**src/rtl/lane_scorer_pkg.sv**
```systemverilog
// Shared types and constants for the lane scorer: lane FSM states, point
// values, multiplier tiers and the per-lane key scancodes.
package scoring_pkg;

    typedef enum logic [1:0] {
        WAIT  = 2'd0,
        ARMED = 2'd1,
        DONE  = 2'd2
    } lane_state_t;

    localparam int unsigned PTS_GOOD    = 1;
    localparam int unsigned PTS_PERFECT = 2;
    localparam int unsigned MULT_STEP   = 10;
    localparam int unsigned MULT_MAX    = 4;

    localparam int unsigned MAX_LANES = 5;
    // Index 0 is the rightmost entry: lane 0 answers to scancode 0x04.
    localparam logic [MAX_LANES-1:0][7:0] LANE_KEY = {8'h0A, 8'h09, 8'h07, 8'h16, 8'h04};

    // Streak multiplier: one extra tier every MULT_STEP hits, capped at MULT_MAX.
    function automatic logic [2:0] mult_of(input int unsigned combo);
        int unsigned tier;
        tier = 1 + combo / MULT_STEP;
        return (tier > MULT_MAX) ? 3'(MULT_MAX) : 3'(tier);
    endfunction

endpackage

```
**src/rtl/lane_scorer_if.sv**
```systemverilog
// Game-side bus of the lane scorer: note/key inputs from the game engine and
// registered score/combo/event outputs back to it.
interface lane_scorer_if #(
    parameter int unsigned NUM_LANES = 5,
    parameter int unsigned Y_W       = 10,
    parameter int unsigned SCORE_W   = 16,
    parameter int unsigned COMBO_W   = 8
);

    logic                           clear;
    logic [7:0]                     keycode;
    logic [NUM_LANES-1:0][Y_W-1:0]  note_y;
    logic [NUM_LANES-1:0]           note_valid;
    logic [SCORE_W-1:0]             score;
    logic [COMBO_W-1:0]             combo;
    logic [COMBO_W-1:0]             max_combo;
    logic [NUM_LANES-1:0]           hit_pulse;
    logic [NUM_LANES-1:0]           miss_pulse;
    logic                           perfect_pulse;

    modport master (
        output clear, keycode, note_y, note_valid,
        input  score, combo, max_combo, hit_pulse, miss_pulse, perfect_pulse
    );

    modport slave (
        input  clear, keycode, note_y, note_valid,
        output score, combo, max_combo, hit_pulse, miss_pulse, perfect_pulse
    );

endinterface

```
**src/rtl/lane_scorer_judge.sv**
```systemverilog
// Per-lane WAIT/ARMED/DONE judge: arms on a note entering the hit window and
// flags a hit (with grade) or a miss for the cycle it is decided.
module lane_judge
    import scoring_pkg::*;
#(
    parameter int unsigned Y_W     = 10,
    parameter int unsigned WIN_LO  = 410,
    parameter int unsigned WIN_HI  = 440,
    parameter int unsigned PERF_LO = 420,
    parameter int unsigned PERF_HI = 430,
    parameter logic [7:0]  KEY     = 8'h04
) (
    input  logic           Clk,
    input  logic           Reset_n,
    input  logic           clear_i,
    input  logic [Y_W-1:0] note_y_i,
    input  logic           note_valid_i,
    input  logic [7:0]     keycode_i,
    input  logic           key_edge_i,
    output logic           hit_o,
    output logic           miss_o,
    output logic           perfect_o
);

    localparam logic [Y_W-1:0] WIN_LO_Y  = Y_W'(WIN_LO);
    localparam logic [Y_W-1:0] WIN_HI_Y  = Y_W'(WIN_HI);
    localparam logic [Y_W-1:0] PERF_LO_Y = Y_W'(PERF_LO);
    localparam logic [Y_W-1:0] PERF_HI_Y = Y_W'(PERF_HI);

    lane_state_t state_q;
    logic        in_win;
    logic        past_win;
    logic        below_win;
    logic        in_perf;

    // Events are decoded combinationally so the top can register score and
    // pulses on the same edge that commits the state change.
    // NOTE: every always_comb output is assigned on every path, so no latches.
    always_comb begin
        in_win    = (note_y_i > WIN_LO_Y) && (note_y_i < WIN_HI_Y);
        past_win  = (note_y_i >= WIN_HI_Y);
        below_win = (note_y_i <= WIN_LO_Y);
        in_perf   = (note_y_i >= PERF_LO_Y) && (note_y_i <= PERF_HI_Y);
        hit_o     = note_valid_i && (state_q == ARMED) && !past_win &&
                    (keycode_i == KEY) && key_edge_i;
        miss_o    = note_valid_i && past_win && (state_q != DONE);
        perfect_o = hit_o && in_perf;
    end

    // NOTE: sequential state uses non-blocking assignments only.
    always_ff @(posedge Clk or negedge Reset_n) begin
        if (!Reset_n) begin
            state_q <= WAIT;
        end else if (clear_i || !note_valid_i) begin
            state_q <= WAIT;
        end else begin
            case (state_q)
                WAIT:    if (past_win) state_q <= DONE;
                         else if (in_win) state_q <= ARMED;
                ARMED:   if (past_win || hit_o) state_q <= DONE;
                DONE:    if (below_win) state_q <= WAIT;
                default: state_q <= WAIT;
            endcase
        end
    end

endmodule

```
**src/rtl/lane_scorer.sv**
```systemverilog
// Rhythm-game scorer: per-lane judges, key press-edge detection, streak
// multiplier (only when SCORER_MULT_EN is defined) and saturating score/combo.
module lane_scorer
    import scoring_pkg::*;
#(
    parameter int unsigned NUM_LANES = 5,
    parameter int unsigned Y_W       = 10,
    parameter int unsigned SCORE_W   = 16,
    parameter int unsigned COMBO_W   = 8,
    parameter int unsigned WIN_LO    = 410,
    parameter int unsigned WIN_HI    = 440,
    parameter int unsigned PERF_LO   = 420,
    parameter int unsigned PERF_HI   = 430
) (
    input  logic         Clk,
    input  logic         Reset_n,
    lane_scorer_if.slave bus
);

    logic [7:0]           prev_key_q;
    logic [SCORE_W-1:0]   score_q, score_d;
    logic [COMBO_W-1:0]   combo_q, combo_d;
    logic [COMBO_W-1:0]   max_q, max_d;
    logic [NUM_LANES-1:0] hit_q, miss_q;
    logic                 perf_q;

    logic [NUM_LANES-1:0] hits, misses, perfs;
    logic                 key_edge;
    logic                 any_hit, any_miss;
    logic [2:0]           mult;
    logic [3:0]           points;
    logic [SCORE_W:0]     score_sum;

    assign key_edge = (bus.keycode != prev_key_q);

    for (genvar i = 0; i < NUM_LANES; i++) begin : g_lane
        lane_judge #(
            .Y_W     (Y_W),
            .WIN_LO  (WIN_LO),
            .WIN_HI  (WIN_HI),
            .PERF_LO (PERF_LO),
            .PERF_HI (PERF_HI),
            .KEY     (LANE_KEY[i])
        ) u_judge (
            .Clk          (Clk),
            .Reset_n      (Reset_n),
            .clear_i      (bus.clear),
            .note_y_i     (bus.note_y[i]),
            .note_valid_i (bus.note_valid[i]),
            .keycode_i    (bus.keycode),
            .key_edge_i   (key_edge),
            .hit_o        (hits[i]),
            .miss_o       (misses[i]),
            .perfect_o    (perfs[i])
        );
    end

    // Lanes have distinct keys, so at most one hit can occur per cycle.
    always_comb begin
        any_hit  = |hits;
        any_miss = |misses;
`ifdef SCORER_MULT_EN
        mult = mult_of(32'(combo_q));
`else
        mult = 3'd1;
`endif
        points    = any_hit ? 4'((|perfs) ? PTS_PERFECT : PTS_GOOD) * 4'(mult) : 4'd0;
        score_sum = {1'b0, score_q} + (SCORE_W+1)'(points);
        score_d   = score_sum[SCORE_W] ? '1 : score_sum[SCORE_W-1:0];

        // A miss anywhere breaks the streak; a simultaneous hit restarts it at 1.
        if (any_miss)
            combo_d = any_hit ? COMBO_W'(1) : '0;
        else if (any_hit && (combo_q != '1))
            combo_d = combo_q + COMBO_W'(1);
        else
            combo_d = combo_q;

        max_d = (combo_d > max_q) ? combo_d : max_q;
    end

    always_ff @(posedge Clk or negedge Reset_n) begin
        if (!Reset_n) begin
            prev_key_q <= '0;
            score_q    <= '0;
            combo_q    <= '0;
            max_q      <= '0;
            hit_q      <= '0;
            miss_q     <= '0;
            perf_q     <= 1'b0;
        end else if (bus.clear) begin
            prev_key_q <= '0;
            score_q    <= '0;
            combo_q    <= '0;
            max_q      <= '0;
            hit_q      <= '0;
            miss_q     <= '0;
            perf_q     <= 1'b0;
        end else begin
            prev_key_q <= bus.keycode;
            score_q    <= score_d;
            combo_q    <= combo_d;
            max_q      <= max_d;
            hit_q      <= hits;
            miss_q     <= misses;
            perf_q     <= |perfs;
        end
    end

    assign bus.score         = score_q;
    assign bus.combo         = combo_q;
    assign bus.max_combo     = max_q;
    assign bus.hit_pulse     = hit_q;
    assign bus.miss_pulse    = miss_q;
    assign bus.perfect_pulse = perf_q;

endmodule
```
**src/flat_wrapper.sv**
```systemverilog
// flat-port wrapper written by rule: the top's interface ports become plain ports
module lane_scorer_flat import scoring_pkg::*;
#(
    parameter int unsigned NUM_LANES = 5,
    parameter int unsigned Y_W       = 10,
    parameter int unsigned SCORE_W   = 16,
    parameter int unsigned COMBO_W   = 8,
    parameter int unsigned WIN_LO    = 410,
    parameter int unsigned WIN_HI    = 440,
    parameter int unsigned PERF_LO   = 420,
    parameter int unsigned PERF_HI   = 430
)
  (Clk, Reset_n, bus_clear, bus_keycode, bus_note_y, bus_note_valid, bus_score, bus_combo, bus_max_combo, bus_hit_pulse, bus_miss_pulse, bus_perfect_pulse);
  lane_scorer_if #(.NUM_LANES(NUM_LANES), .Y_W(Y_W), .SCORE_W(SCORE_W), .COMBO_W(COMBO_W)) bus_i ();
  input  logic Clk;
  input  logic Reset_n;
  input wire logic [$bits(bus_i.clear)-1:0] bus_clear;
  input wire logic [$bits(bus_i.keycode)-1:0] bus_keycode;
  input wire logic [$bits(bus_i.note_y)-1:0] bus_note_y;
  input wire logic [$bits(bus_i.note_valid)-1:0] bus_note_valid;
  output wire logic [$bits(bus_i.score)-1:0] bus_score;
  output wire logic [$bits(bus_i.combo)-1:0] bus_combo;
  output wire logic [$bits(bus_i.max_combo)-1:0] bus_max_combo;
  output wire logic [$bits(bus_i.hit_pulse)-1:0] bus_hit_pulse;
  output wire logic [$bits(bus_i.miss_pulse)-1:0] bus_miss_pulse;
  output wire logic [$bits(bus_i.perfect_pulse)-1:0] bus_perfect_pulse;
  assign bus_i.clear = bus_clear;
  assign bus_i.keycode = bus_keycode;
  assign bus_i.note_y = bus_note_y;
  assign bus_i.note_valid = bus_note_valid;
  assign bus_score = bus_i.score;
  assign bus_combo = bus_i.combo;
  assign bus_max_combo = bus_i.max_combo;
  assign bus_hit_pulse = bus_i.hit_pulse;
  assign bus_miss_pulse = bus_i.miss_pulse;
  assign bus_perfect_pulse = bus_i.perfect_pulse;
  lane_scorer #(.NUM_LANES(NUM_LANES), .Y_W(Y_W), .SCORE_W(SCORE_W), .COMBO_W(COMBO_W), .WIN_LO(WIN_LO), .WIN_HI(WIN_HI), .PERF_LO(PERF_LO), .PERF_HI(PERF_HI)) u_core (.Clk(Clk), .Reset_n(Reset_n), .bus(bus_i));
endmodule
```
**config.mk**
```make
export PLATFORM = asap7
export DESIGN_NAME = lane_scorer_flat
export DESIGN_NICKNAME = d
export VERILOG_FILES = /design/src/rtl/lane_scorer_pkg.sv /design/src/rtl/lane_scorer_if.sv /design/src/rtl/lane_scorer_judge.sv /design/src/rtl/lane_scorer.sv /design/src/flat_wrapper.sv
export SDC_FILE = /design/constraint.sdc
export NUM_CORES = 1
export LEC_CHECK = 0
export BUFFER_PORTS_ARGS = -buffer_cell BUFx2_ASAP7_75t_R
export CAP_MARGIN = 15
export CORE_AREA = 1 1 13.6 13.8
export CORNER = BC
export DETAILED_ROUTE_END_ITERATION = 10
export DIE_AREA = 0 0 14.6 14.8
export HOLD_SLACK_MARGIN = 12.0
export PLACE_DENSITY_LB_ADDON = 0.25
export SLEW_MARGIN = 20
export SYNTH_ARGS = -nofsm -noshare
export SYNTH_HDL_FRONTEND = slang
export SYNTH_SLANG_ARGS = --single-unit
```
**constraint.sdc**
```tcl
# times in ps, capacitances in fF
create_clock -name Clk -period 535 [get_ports Clk]
set_input_delay 26.75 -clock Clk [delete_from_list [all_inputs] [get_ports Clk]]
set_output_delay 26.75 -clock Clk [all_outputs]
set_load 1 [all_outputs]
```
Word level (Yosys, flattened, before mapping)
Cells that the tools add are included.
{"block": "op_classes", "n_lt_le_gt_ge": 31, "n_eq_ne": 37, "n_mux": 44, "n_reduce_logical": 80, "addsub": 2}
{"op": ">= comparator 10 x 9 -> 1 bit (second input constant)", "n": 10}
{"op": "less-or-equal comparator 10 x 9 -> 1 bit (second input constant)", "n": 10}
{"op": "2-to-1 mux 2 bit", "n": 26}
{"op": "greater-than comparator 10 x 9 -> 1 bit (second input constant)", "n": 5}
{"op": "less-than comparator 10 x 9 -> 1 bit (second input constant)", "n": 5}
{"op": "2-to-1 mux 8 bit", "n": 6}
{"op": "logical AND 1 bit", "n": 46}
{"op": "2-to-1 mux 16 bit", "n": 2}
{"op": "case mux 2 bit (3 select lines)", "n": 5}
{"op": "!= test 4 bit (second input constant)", "n": 5}
{"op": "adder 16 x 4 -> 17 bit", "n": 1}
{"op": "equality test 8 x 3 -> 1 bit (second input constant)", "n": 2}
{"op": "equality test 8 x 4 -> 1 bit (second input constant)", "n": 2}
{"op": "!= test 3 x 1 -> 1 bit (second input constant)", "n": 5}
{"op": "!= test 3 bit (second input constant)", "n": 5}
{"op": "AND reduction 3 bit", "n": 5}
{"op": "OR reduction 5 bit", "n": 3}
{"op": "equality test 2 x 1 -> 1 bit (second input constant)", "n": 5}
{"op": "equality test 2 bit (second input constant)", "n": 5}
{"op": "logical NOT 1 bit", "n": 10}
{"op": "logical NOT 2 bit", "n": 5}
{"op": "logical OR 1 bit", "n": 10}
{"op": "2-to-1 mux 5 bit", "n": 2}
{"op": "!= test 2 bit (second input constant)", "n": 5}
{"op": "8 further kinds", "n": 9}
{"block": "word_totals", "elab_cells": 206, "regBits": 61}

Logic depth before layout (Yosys ltp)
Gate-level depths: netlist of run 1.
{"block": "logic_depth", "ltp_word": 12, "ltp_mapped": 15, "depth_no_buf": 12}

Modules after synthesis
From an unflattened synthesis of run 1, not the netlist that was laid out.
{"block": "hier_totals", "cells_unflattened": 499, "hier_area_um2": 65.464}
{"mod": "lane_scorer", "area_per_inst_um2": 43.565, "instances": 1, "seq_area_each_um2": 19.333, "cells_per_inst": 290}
{"mod": "lane_judge (u_core.g_lane[3].u_judge ...)", "area_per_inst_um2": 4.432, "instances": 2, "seq_area_each_um2": 0.758, "cells_per_inst": 46}
{"mod": "lane_judge (u_core.g_lane[1].u_judge ...)", "area_per_inst_um2": 4.330, "instances": 2, "seq_area_each_um2": 0.758, "cells_per_inst": 39}
{"mod": "lane_judge (u_core.g_lane[0].u_judge)", "area_per_inst_um2": 4.374, "instances": 1, "seq_area_each_um2": 0.758, "cells_per_inst": 39}

Worst setup path after synthesis of run 1
Ideal clock, no wire load.
{"block": "synth_timing", "kind": "input port to flip-flop", "from": "in bus_keycode[6]", "to": "reg u_core.max_q[0], in the netlist u_core.bus.max_combo[0]", "t_required_ps": 520.3, "n_path_buf": 2, "setup_time_ps": 14.7, "arrival_time_ps": 349.4, "slack_ps": 171.0, "path_stages": 13, "cell_sequence": "OR4x2 -> OR5x1 -> OR3x1 -> AO21x1 -> AO33x2 -> BUFx6f -> OR5x1 -> AND3x1 -> AND5x1 -> OA211x2 -> BUFx6f -> OAI21x1 -> AO21x2"}
{"block": "synth_between", "elab_chain_len": 9}
{"item": "from (decl)", "line": "flat_wrapper.sv:18", "text": "input wire logic [$bits(bus_i.keycode)-1:0] bus_keycode;"}
{"item": "equality test 8 x 4 -> 1 bit, or another cell as far along", "line": "lane_scorer_judge.sv:45", "text": "(keycode_i == KEY) && key_edge_i;"}
{"item": "logical AND 1 bit", "line": "lane_scorer_judge.sv:44", "text": "hit_o = note_valid_i && (state_q == ARMED) && !past_win &&"}
{"item": "logical AND 1 bit", "line": "lane_scorer_judge.sv:45"}
{"item": "OR reduction 5 bit *", "line": "lane_scorer.sv:60", "text": "any_hit = |hits;"}
{"item": "logical AND 1 bit", "line": "lane_scorer.sv:74", "text": "else if (any_hit && (combo_q != '1))"}
{"item": "2-to-1 mux 8 bit", "line": "lane_scorer.sv:74"}
{"item": "2-to-1 mux 8 bit *", "line": "lane_scorer.sv:72", "text": "if (any_miss)"}
{"item": "greater-than comparator 8 bit / 2-to-1 mux 8 bit (equally long branches)", "line": "lane_scorer.sv:79", "text": "max_d = (combo_d > max_q) ? combo_d : max_q;"}
{"item": "nonzero test 2 bit (no source line) / 2-to-1 mux 8 bit (equally long branches)"}
{"item": "to (signal assigned)", "line": "lane_scorer.sv:103", "text": "max_q <= max_d;"}
{"item": "to (decl)", "line": "lane_scorer.sv:23", "text": "logic [COMBO_W-1:0] max_q, max_d;"}
Mark *: on every way between the ends. The rest lies on a longest branch, timed or not. The select of a mux whose other input is x is not followed.
A chain may end at the register's enable or synchronous reset.

Final worst setup path of run 1
{"block": "layout_timing", "from": "reg u_core.prev_key_q[5]", "to": "reg u_core.score_q[1], in the netlist u_core.bus.score[1]"}
{"block": "layout_between", "elab_chain_len": 9}
{"item": "from (decl)", "line": "lane_scorer.sv:20", "text": "logic [7:0] prev_key_q;"}
{"item": "from (signal assigned)", "line": "lane_scorer.sv:100", "text": "prev_key_q <= bus.keycode;"}
{"item": "!= test 8 bit *", "line": "lane_scorer.sv:34", "text": "assign key_edge = (bus.keycode != prev_key_q);"}
{"item": "logical AND 1 bit", "line": "lane_scorer_judge.sv:45"}
{"item": "logical AND 1 bit", "line": "lane_scorer_judge.sv:47", "text": "perfect_o = hit_o && in_perf;"}
{"item": "OR reduction 5 bit", "line": "lane_scorer.sv:67", "text": "points = any_hit ? 4'((|perfs) ? PTS_PERFECT : PTS_GOOD) * 4'(mult) : 4'd0;"}
{"item": "2-to-1 mux 2 bit", "line": "lane_scorer.sv:67"}
{"item": "2-to-1 mux 4 bit *", "line": "lane_scorer.sv:67"}
{"item": "adder 16 x 4 -> 17 bit *", "line": "lane_scorer.sv:68", "text": "score_sum = {1'b0, score_q} + (SCORE_W+1)'(points);"}
{"item": "2-to-1 mux 16 bit *", "line": "lane_scorer.sv:69", "text": "score_d = score_sum[SCORE_W] ? '1 : score_sum[SCORE_W-1:0];"}
{"item": "2-to-1 mux 16 bit *", "line": "lane_scorer.sv:91", "text": "end else if (bus.clear) begin"}
{"item": "to (signal assigned)", "line": "lane_scorer.sv:101", "text": "score_q <= score_d;"}
{"item": "to (decl)", "line": "lane_scorer.sv:21", "text": "logic [SCORE_W-1:0] score_q, score_d;"}
Mark *: on every way between the ends. The rest lies on a longest branch, timed or not.

==> results of run 1 <==
==> how the worst max path moves through the flow <==
stage                         startpoint                       to  slack, ps  cells past startpoint
finish              u_core.prev_key_q[5]      u_core.bus.score[1]        122                     11
global route        u_core.prev_key_q[5]      u_core.bus.score[1]        108                     11
CTS                 u_core.prev_key_q[5]     u_core.bus.score[10]        124                     11
detailed placement        bus_keycode[3]     u_core.bus.score[10]        122                     12
global placement          bus_keycode[3]      u_core.bus.score[1]        128                     12
floorplan                 bus_keycode[6]  u_core.bus.max_combo[0]        171                     13
==> layer usage <==
layer,GRT usage,vias to the layer above
M3,0.183,334
M5,0.0294,0
M4,0.0266,63
M2,0.197,3057
M1,-,2195
M6,0,0
M7,0,-
==> synth_stat cells, drive strengths merged, types with 17 or more instances <==
master      n  area (µm²)
BUF        17        1.43
NOR2       32        2.80
AND2       25        2.19
AND3       26        2.27
OR3        37        3.30
OA211      18        2.10
DFFASRHQN  61        23.1
AO21       32        2.90
OR2        18        1.57
INV        82        3.60
AOI21      24        2.80
OR4        24        2.46
==> area by class of cell <==
type                            instances  area share
Clock buffer                           11      0.0138
Clock inverter                          5     0.00500
Inverter                               82      0.0426
Multi-Input combinational cell        371       0.486
Sequential cell                        61       0.273
Tap cell                               94      0.0324
Tie cell                               61      0.0315
Timing Repair Buffer                  134       0.115
==> registers in the layout, indices dropped and copies added (netlist names) <==
name	cells
u_core.bus.combo	8
u_core.bus.hit_pulse	5
u_core.bus.max_combo	8
u_core.bus.miss_pulse	5
u_core.bus.perfect_pulse	1
u_core.bus.score	16
u_core.g_lane.u_judge.state_q	10
u_core.prev_key_q	8
==> what timing repair did <==
item | in CTS | in global routing
gates resized for setup | 0 | 0
hold buffers | 24 | 2
endpoints found under the hold margin | 23 | 1
==> kinds of logic after synthesis <==
group / share of synthesized area
AND/OR/NAND/NOR: 0.296
buffers and inverters: 0.0726
flip-flops: 0.334
other: 0.000631
XOR/XNOR: 0.0555
adder cells (fa/ha/maj): 0.00294
AO/OA/AOI/OAI: 0.239
==> power by group <==
group | internal (µW) | switching [µW]
sequential | 103 | 2.57
combinational | 34.1 | 42.7
clock | 56.4 | 69.2
==> through the flow <==
stage / utilization / cell area (µm²) / hold WS [ps] / total power, µW
floorplan: - / 71.9 / 9.85 / 155
global placement: 0.510 / 81.1 / 44.6 / 179
detailed placement: 0.510 / 81.1 / 44.8 / 180
CTS: 0.531 / 84.5 / 12.0 / 309
global route: 0.532 / 84.6 / 13.5 / 319
finish: 0.532 / 84.6 / 14.1 / 308
==> worst reg2reg max path: stages, from the launching register on <==
cell	delay (ps)
DFFASRHQNx1	43
XOR2x2	21
AND4x1	16
AO21x1	52
OR4x1	49
OR3x1	23
AND3x1	13
AO21x1	29
OR4x1	42
OR2x2	26
OR4x1	63
AOI21x1	20
==> impl_metrics.toml, run 1 <==
[floorplanning]
num_rows = 47
fp.dieH_um = 14.8
initial_core_util = 0.436
die-area_um2 = 216
die_w_um = 14.6
ioPinCount = 109
coreArea_um2 = 159

[clock_network]
h-tree-depth = 3
max-clock-path-buffers = 2
clk_pin_slew_ps = 18
clk_latency_ps = 47
cts_root_buffer = "BUFx4"
cts_tree = "built"
cts-buffers-inserted = 9
cts.sinks = 61
cts_setup_buffers = 0

[synthesis]
synth_cells = 532
synth_flop_cell = "DFFASRHQNx1"
ys_seq_area_frac = 0.334
syn_area_um2 = 69.3
synth_cell_types = 45
yosys_warnings = 1
synth_area_per_cell_um2 = 0.130
async_reset_ff_frac = 1.00
ys_ff_latch = 61

[timing]
tightest_slew_ps = 212
final-max-slew-violation-count = 0
relSlewSlack = 0.338
fin_crit_sh = 0.772
period_minus_slack_ps = 413
fin_ws_ps = 122
setup_violations = 0
fin_worst_skew_ps = 3.61
clock.fmax_ghz = 2.42
rsz0062_at_grt = "false"
hold_violations = 0
tns_ps = 0

[detailed_routing]
wl_m2_um = 581
drt-initial-drc-count = 113
routed_wl_um = 1540
via_count = 5649
m4_length_um = 149
drcViolationCount = 0
viasPerCell = 6.90
drt-pass1-iter-count = 4
routedWlPerCell_um = 1.88
ant_nets = 0
dr_wl_m3_um = 755
top_layer_used = "M5"

[final_layout]
fin_cells = 819
final_cell_mix = "BUFx2, INVx1, DFFASRHQNx1, TIEHIx1, OR3x1"
seq_area_um2 = 23.1
fillers = 878
multi_input_area_um2 = 41.1
final_common_cell = "BUFx2"
layout.nets = 787
antennaDiodeCount = 0
area_growth_pct = 22.1
drive_above_1_share = 0.386

[power_and_ir_drop]
p_leak_uw = 0.0443
powerDensity_nw_per_um2 = 3640
ir_drop_v = 0.00116

[run_status]
run_status = "finished, final reports clean"

[critical_path]
crit_fanout = 17
critPathRequiredTime_ps = 567
critPathBufInv = 0
cp_slowest_cell = "OR4x1"
crit_family = "simple AND/OR/NAND/NOR gates"
ff2ff_path_depth = 11
crit_path_start_kind = "register"
crit_path_cell_trace = "XOR2x2 -> AND4x1 -> AO21x1 -> OR4x1 -> OR3x1 -> AND3x1 -> AO21x1 -> OR4x1 -> OR2x2 -> OR4x1 -> AOI21x1"
cp-end-kind = "register"
r2r_end = "u_core.bus.score[1]"
path_common_cell = "OR4x1"
arrival_ps = 444
rrSetupSlack_ps = 122
r2r_start = "u_core.prev_key_q[5]"
crit_type = "reg2reg"
worst_path_largest_cell_delay_ps = 63

[global_routing]
grt_max_degree = 62
first_global_vias = 5392
grt-ovfl-total = 0
grt_use_total = 0.0896
grt_first_pass_wirelength_um = 2510

[placed_design]
dp_cells = 777
port_buffers = 108
place.gp.congestion = 0.588
hpwl_um = 1220
pre_cts_slack_ps = 122

[hold_path]
hp-start = "bus_note_valid[3]"
min_to = "u_core.g_lane[3].u_judge.state_q[1]"
hold_path.class = "in2reg"
hold_depth = 5

[job]
drv_cap = 0
Power figures use the tool's default switching activity.
==> run 2: changes to the inputs <==
==> constraint.sdc (replaced) <==
# times in ps, capacitances in fF
create_clock -name Clk -period 350 [get_ports Clk]
set_input_delay 17.5 -clock Clk [delete_from_list [all_inputs] [get_ports Clk]]
set_output_delay 17.5 -clock Clk [all_outputs]
set_load 1 [all_outputs]
==> impl_metrics.toml, run 2 (synthesis results as in run 1) <==
[critical_path]
worst_path_largest_cell_delay_ps = 43
crit_fanout = 9
crit_path_start_kind = "register"
crit_path_cell_trace = "XOR2x2 -> AND4x1 -> AO21x2 -> OR3x1 -> BUFx3 -> AO31x2 -> AO221x1 -> AND3x1 -> AND5x1 -> OA211x2 -> OAI21x1 -> BUFx3 -> OAI21x1"
arrival_ps = 380
crit_type = "reg2reg"
critPathRequiredTime_ps = 382
crit_start = "u_core.prev_key_q[0]"
cp_slowest_cell = "DFFASRHQNx1"
crit_family = "compound AO/OA/AOI/OAI gates"
r2r_start = "u_core.prev_key_q[0]"
critPathBufInv = 2
cp-end-kind = "register"

[floorplanning]
initial_core_util = 0.436
fp.dieH_um = 14.8
num_rows = 47
die-area_um2 = 216
coreArea_um2 = 159
die_w_um = 14.6
ioPinCount = 109

[final_layout]
antennaDiodeCount = 0
final_common_cell = "BUFx2"
final_cell_mix = "BUFx2, INVx1, DFFASRHQNx1, TIEHIx1, OR3x1"
largest_reg_flops = 16
drive_above_1_share = 0.428
area_growth_pct = 28.9
fin_cells = 870
layout.nets = 838
final_core_util = 0.562

[detailed_routing]
ant_nets = 0
routed_wl_um = 1590
via_count = 5894
drcViolationCount = 0
drt-pass1-iter-count = 4
routedWlPerCell_um = 1.82
drt-initial-drc-count = 102
viasPerCell = 6.77

[clock_network]
cts_root_buffer = "BUFx4"
clk_pin_slew_ps = 16
max-clock-path-buffers = 2
cts_tree = "built"
h-tree-depth = 3
clk_latency_ps = 47
cts-buffers-inserted = 9
cts.sinks = 61

[timing]
clock.fmax_ghz = 2.87
fin_ws_ps = 1.67
fin_crit_sh = 0.995
tightest_slew_ps = 216
setup_violations = 0
period_minus_slack_ps = 348
tns_ps = 0
final-max-slew-violation-count = 0
relSlewSlack = 0.324
rsz0062_at_grt = "true"
hold_violations = 0
fin_worst_skew_ps = 2.84

[job]
drv_cap = 0

[placed_design]
pre_cts_slack_ps = -2.45
place.gp.congestion = 0.579
hpwl_um = 1270
port_buffers = 108
dp_cells = 812

[power_and_ir_drop]
ir_drop_v = 0.00248
p_leak_uw = 0.0502
powerDensity_nw_per_um2 = 5710
power_uw = 511

[hold_path]
hp-start = "bus_note_y[29]"
hold_path.class = "in2reg"

[global_routing]
grt_use_total = 0.0919
first_global_vias = 5672
grt_first_pass_wirelength_um = 2560
grt_max_degree = 62
grt-ovfl-total = 0

[run_status]
run_status = "finished, final reports clean"
==> run 2: cell types whose count changed in the layout (fill, tap and decap cells not counted) <==
cell    delta
AO21x1     -1
AO21x2     +1
BUFx12     +1
BUFx2     +14
BUFx3     +34
BUFx6f     +3
BUFx8      +2
INVx3      -1
INVx4      -1
INVx5      -1
==> run 2: worst paths after layout <==
| kind | slack, ps | end | cells after the start |
|---|---|---|---|
| worst max-delay path | 2 | u_core.bus.max_combo[5] | 13 |
| worst min-delay path | 16 | u_core.g_lane[2].u_judge.state_q[0] | 4 |
| min in group asynchronous | 19 | u_core.bus.max_combo[3] | 2 |
| max in group asynchronous | 283 | u_core.prev_key_q[7] | 2 |
| worst min register to register | 45 | u_core.bus.max_combo[7] | 1 |
| worst max register to register | 2 | u_core.bus.max_combo[5] | 13 |
==> run 2: routing by layer <==
layer / GRT usage / vias to the layer above / wire (µm)
M1: - / 2297 / -
M2: 0.193 / 3198 / 581
M3: 0.190 / 333 / 791
M4: 0.0310 / 66 / 150
M5: 0.0337 / 0 / 61
M6: 0 / 0 / 0
M7: 0 / - / 0
==> run 2: per-stage QoR <==
step	cell area, µm²	hold WS, ps
3_3_place_gp	84.3	35.1
5_1_grt	89.4	13.2
2_1_floorplan	71.9	0.597
3_5_place_dp	84.3	35.5
6_report	89.4	15.7
4_1_cts	89.1	13.2
==> run 2: timing repair <==
action,4_1_cts,5_1_grt
gates resized for setup,1,1
hold buffers,39,1
setup buffers,0,2
endpoints found under the setup margin,7,6
hold endpoints to repair,23,2
gates cloned,0,0
pin swaps,0,2
==> run 2: cell type report <==
class	count	area [µm²]
sequential	61	23.1
tap	94	2.74
timing repair buffer	185	14.2
fill	841	69.6
inverter	82	3.60
clock inverter	2	0.160
multi-input combinational	371	41.1
clock buffer	14	1.75
tie	61	2.67
==> run 2: power by group <==
part	internal [µW]	switching [µW]	leakage, µW
Combinational	59.2	67.2	0.0425
Sequential	157	3.62	0.00621
Clock	125	98.1	0.00153
Total	342	169	0.0502
==> run 2: worst reg2reg max path: cells and delay by family, from the launching register on <==
kind                   cells  stage delay (ps)
AND/OR/NAND/NOR            4               99
flip-flops                 1               43
XOR/XNOR                   1               27
buffers and inverters      2               39
AO/OA/AOI/OAI              6              126
==> run 3: changes to the inputs <==
--- a/config.mk
+++ b/config.mk
@@ -7,13 +7,13 @@
 export LEC_CHECK = 0
 export BUFFER_PORTS_ARGS = -buffer_cell BUFx2_ASAP7_75t_R
 export CAP_MARGIN = 15
-export CORE_AREA = 1 1 13.6 13.8
+export CORE_AREA = 1 1 13.2 13.4
 export CORNER = BC
 export DETAILED_ROUTE_END_ITERATION = 10
-export DIE_AREA = 0 0 14.6 14.8
-export HOLD_SLACK_MARGIN = 12.0
+export DIE_AREA = 0 0 14.2 14.4
 export PLACE_DENSITY_LB_ADDON = 0.25
-export SLEW_MARGIN = 20
 export SYNTH_ARGS = -nofsm -noshare
 export SYNTH_HDL_FRONTEND = slang
+export SYNTH_HIERARCHICAL = 1
+export SYNTH_MINIMUM_KEEP_SIZE = 0
 export SYNTH_SLANG_ARGS = --single-unit
==> impl_metrics.toml, run 3 <==
[synthesis]
synth_compound_area_frac = 0.200
ys_seq_area_frac = 0.353
synth_comb_area_leader = "simple AND/OR/NAND/NOR gates"
synth_cells = 499
yosys-top-cells-count = "INVx1, DFFASRHQNx1, AND2x2"
synth_area_leaders = "DFFASRHQNx1, INVx1, XNOR2x2"
synth_flop_cell = "DFFASRHQNx1"
yosys_warnings = 38
async_reset_ff_frac = 1.00
yosys.area.top_type = "DFFASRHQNx1"
synth-xor-area-share = 0.0686
synthAdderAreaFrac = 0.00824
ys_ff_latch = 61
synth_cell_types = 44
synth_area_per_cell_um2 = 0.131
yosysMostFrequentCell = "INVx1"
synth_top_area_frac = 0.353
syn_area_um2 = 65.5
synthSimpleGateAreaFrac = 0.276

[final_layout]
final_common_cell = "BUFx2"
largest_reg_flops = 16
area_growth_pct = 29.8
final_cell_mix = "BUFx2, INVx1, DFFASRHQNx1, TIEHIx1, BUFx3"
seq_area_um2 = 23.1
multi_input_area_um2 = 36.4
antennaDiodeCount = 0
layout.nets = 791
fillers = 798
final_area_um2 = 85.0
drive_above_1_share = 0.459

[critical_path]
rrSetupSlack_ps = -59
ff2ff_path_depth = 16
arrival_ps = 441
r2r_start = "u_core/prev_key_q[6]"
crit_end = "u_core/bus.max_combo[5]"
crit_start = "u_core/prev_key_q[6]"
crit_fanout = 8
crit_path_start_kind = "register"
r2r_end = "u_core/bus.max_combo[5]"
cp-end-kind = "register"
crit_type = "reg2reg"
critPathRequiredTime_ps = 383

[detailed_routing]
drt-initial-drc-count = 116
via_count = 5356
dr_wl_m3_um = 712
routedWlPerCell_um = 1.77
m4_length_um = 132
routed_wl_um = 1460
drcViolationCount = 0
viasPerCell = 6.53
wl_m2_um = 552
ant_nets = 0
drt-pass1-iter-count = 4

[clock_network]
cts_tree = "built"
cts.sinks = 61
h-tree-depth = 3
cts-buffers-inserted = 9
clk_latency_ps = 47
cts_root_buffer = "BUFx4"
clk_pin_slew_ps = 16
max-clock-path-buffers = 2

[power_and_ir_drop]
ir_drop_v = 0.00196
power_uw = 558
powerDensity_nw_per_um2 = 6570
p_leak_uw = 0.0493

[global_routing]
grt_first_pass_wirelength_um = 2370
grt_use_total = 0.0900
grt-ovfl-total = 0
first_global_vias = 5270
grt_max_degree = 62

[job]
drv_cap = 0

[timing]
hold_violations = 0
fin_ws_ps = -58.7
final-max-slew-violation-count = 0
clock.fmax_ghz = 2.45
relSlewSlack = 0.330
period_minus_slack_ps = 409
setup_violations = 23
fin_crit_sh = 1.17
rsz0062_at_grt = "true"
tightest_slew_ps = 214
fin_worst_skew_ps = 2.67

[placed_design]
placement.cell_area_um2 = 82.2
place.gp.congestion = 0.569
port_buffers = 108
hpwl_um = 1150

[floorplanning]
die-area_um2 = 204
die_w_um = 14.2
fp.dieH_um = 14.4
ioPinCount = 109
coreArea_um2 = 148
initial_core_util = 0.443
num_rows = 45

[run_status]
run_status = "finished, violations left"
violations = "negative setup slack"

[hold_path]
hold_path.class = "in2reg"
-- run 3: critical path: stages (launching register included) --
cell         delay, ps
DFFASRHQNx1         43
XOR2x2              26
AND4x1              28
NAND2x2             13
INVx1                8
OR5x1               19
NOR2x1              11
AND2x2              17
OR5x1               41
BUFx3               21
AND3x1              14
OA221x2             30
AND2x4              15
OR5x1               31
OA211x2             37
NOR2x2              16
OA21x2              19
-- run 3: final cells by class --
type                    instances  area share
well taps                      90      0.0309
repair buffers                174       0.162
clock inverters                 2     0.00189
clock buffers                  14      0.0206
multi-input cells             316       0.428
flip-flops and latches         61       0.272
inverters                     102      0.0528
tie cells                      61      0.0314
-- run 3: metal layers --
metal,up-vias,track usage,part of all wire
M1,2097,-,-
M2,2895,0.197,0.38
M3,307,0.181,0.49
M4,57,0.0311,0.091
M5,0,0.0308,0.039
M6,0,0,0
M7,-,0,0
-- run 3: cell families (layout without fill, tap and decap cells) --
| group | after synthesis | count (layout) |
|---|---|---|
| compound gates | 101 | 101 |
| xor+xnor | 28 | 28 |
| fa+ha+maj | 4 | 4 |
| buf+inv | 116 | 292 |
| flops | 61 | 61 |
| other cells | 6 | 61 |
| simple gates | 183 | 183 |
-- run 3: repair_timing --
item | CTS | global route
gates resized for setup | 1 | 1
setup buffers | 3 | 0
pin swaps | 18 | 4
hold buffers | 4 | 4
endpoints found under the setup margin | 23 | 23
hold endpoints to repair | 6 | 4
-- run 3: worst min path at each step --
stage | startpoint | cells past startpoint | slack, ps | endpoint
after floorplan | Reset_n | 0 | 0.6 | u_core/bus.combo[0]
after global placement | bus_note_valid[3] | 4 | 48 | u_core/g_lane[3].u_judge/state_q[0]
after detailed placement | bus_note_valid[3] | 4 | 48 | u_core/g_lane[3].u_judge/state_q[0]
after CTS | bus_keycode[2] | 3 | 0.7 | u_core/prev_key_q[2]
after global routing | bus_keycode[4] | 3 | 0.1 | u_core/prev_key_q[4]
final | bus_keycode[4] | 3 | 3 | u_core/prev_key_q[4]
-- run 3: metrics by stage --
stage / util / worst slack, ps / cells / TNS [ps] / hold slack [ps]
floorplan: - / -42.0 / 554 / -641 / 0.597
global placement: 0.557 / -47.3 / 793 / -908 / 47.6
detailed placement: 0.557 / -53.1 / 793 / -986 / 48.1
CTS: 0.574 / -55.5 / 816 / -1021 / 0.719
global route: 0.576 / -65.4 / 820 / -1341 / 0.114
finish: 0.576 / -58.7 / 820 / -1075 / 2.61
-- run 3: report_power, final --
| part | internal (µW) | switching [µW] | total [µW] |
|---|---|---|---|
| registers | 165 | 6.80 | 172 |
| clock network | 125 | 102 | 227 |
| logic | 79.3 | 80.0 | 159 |
| total | 370 | 189 | 558 |
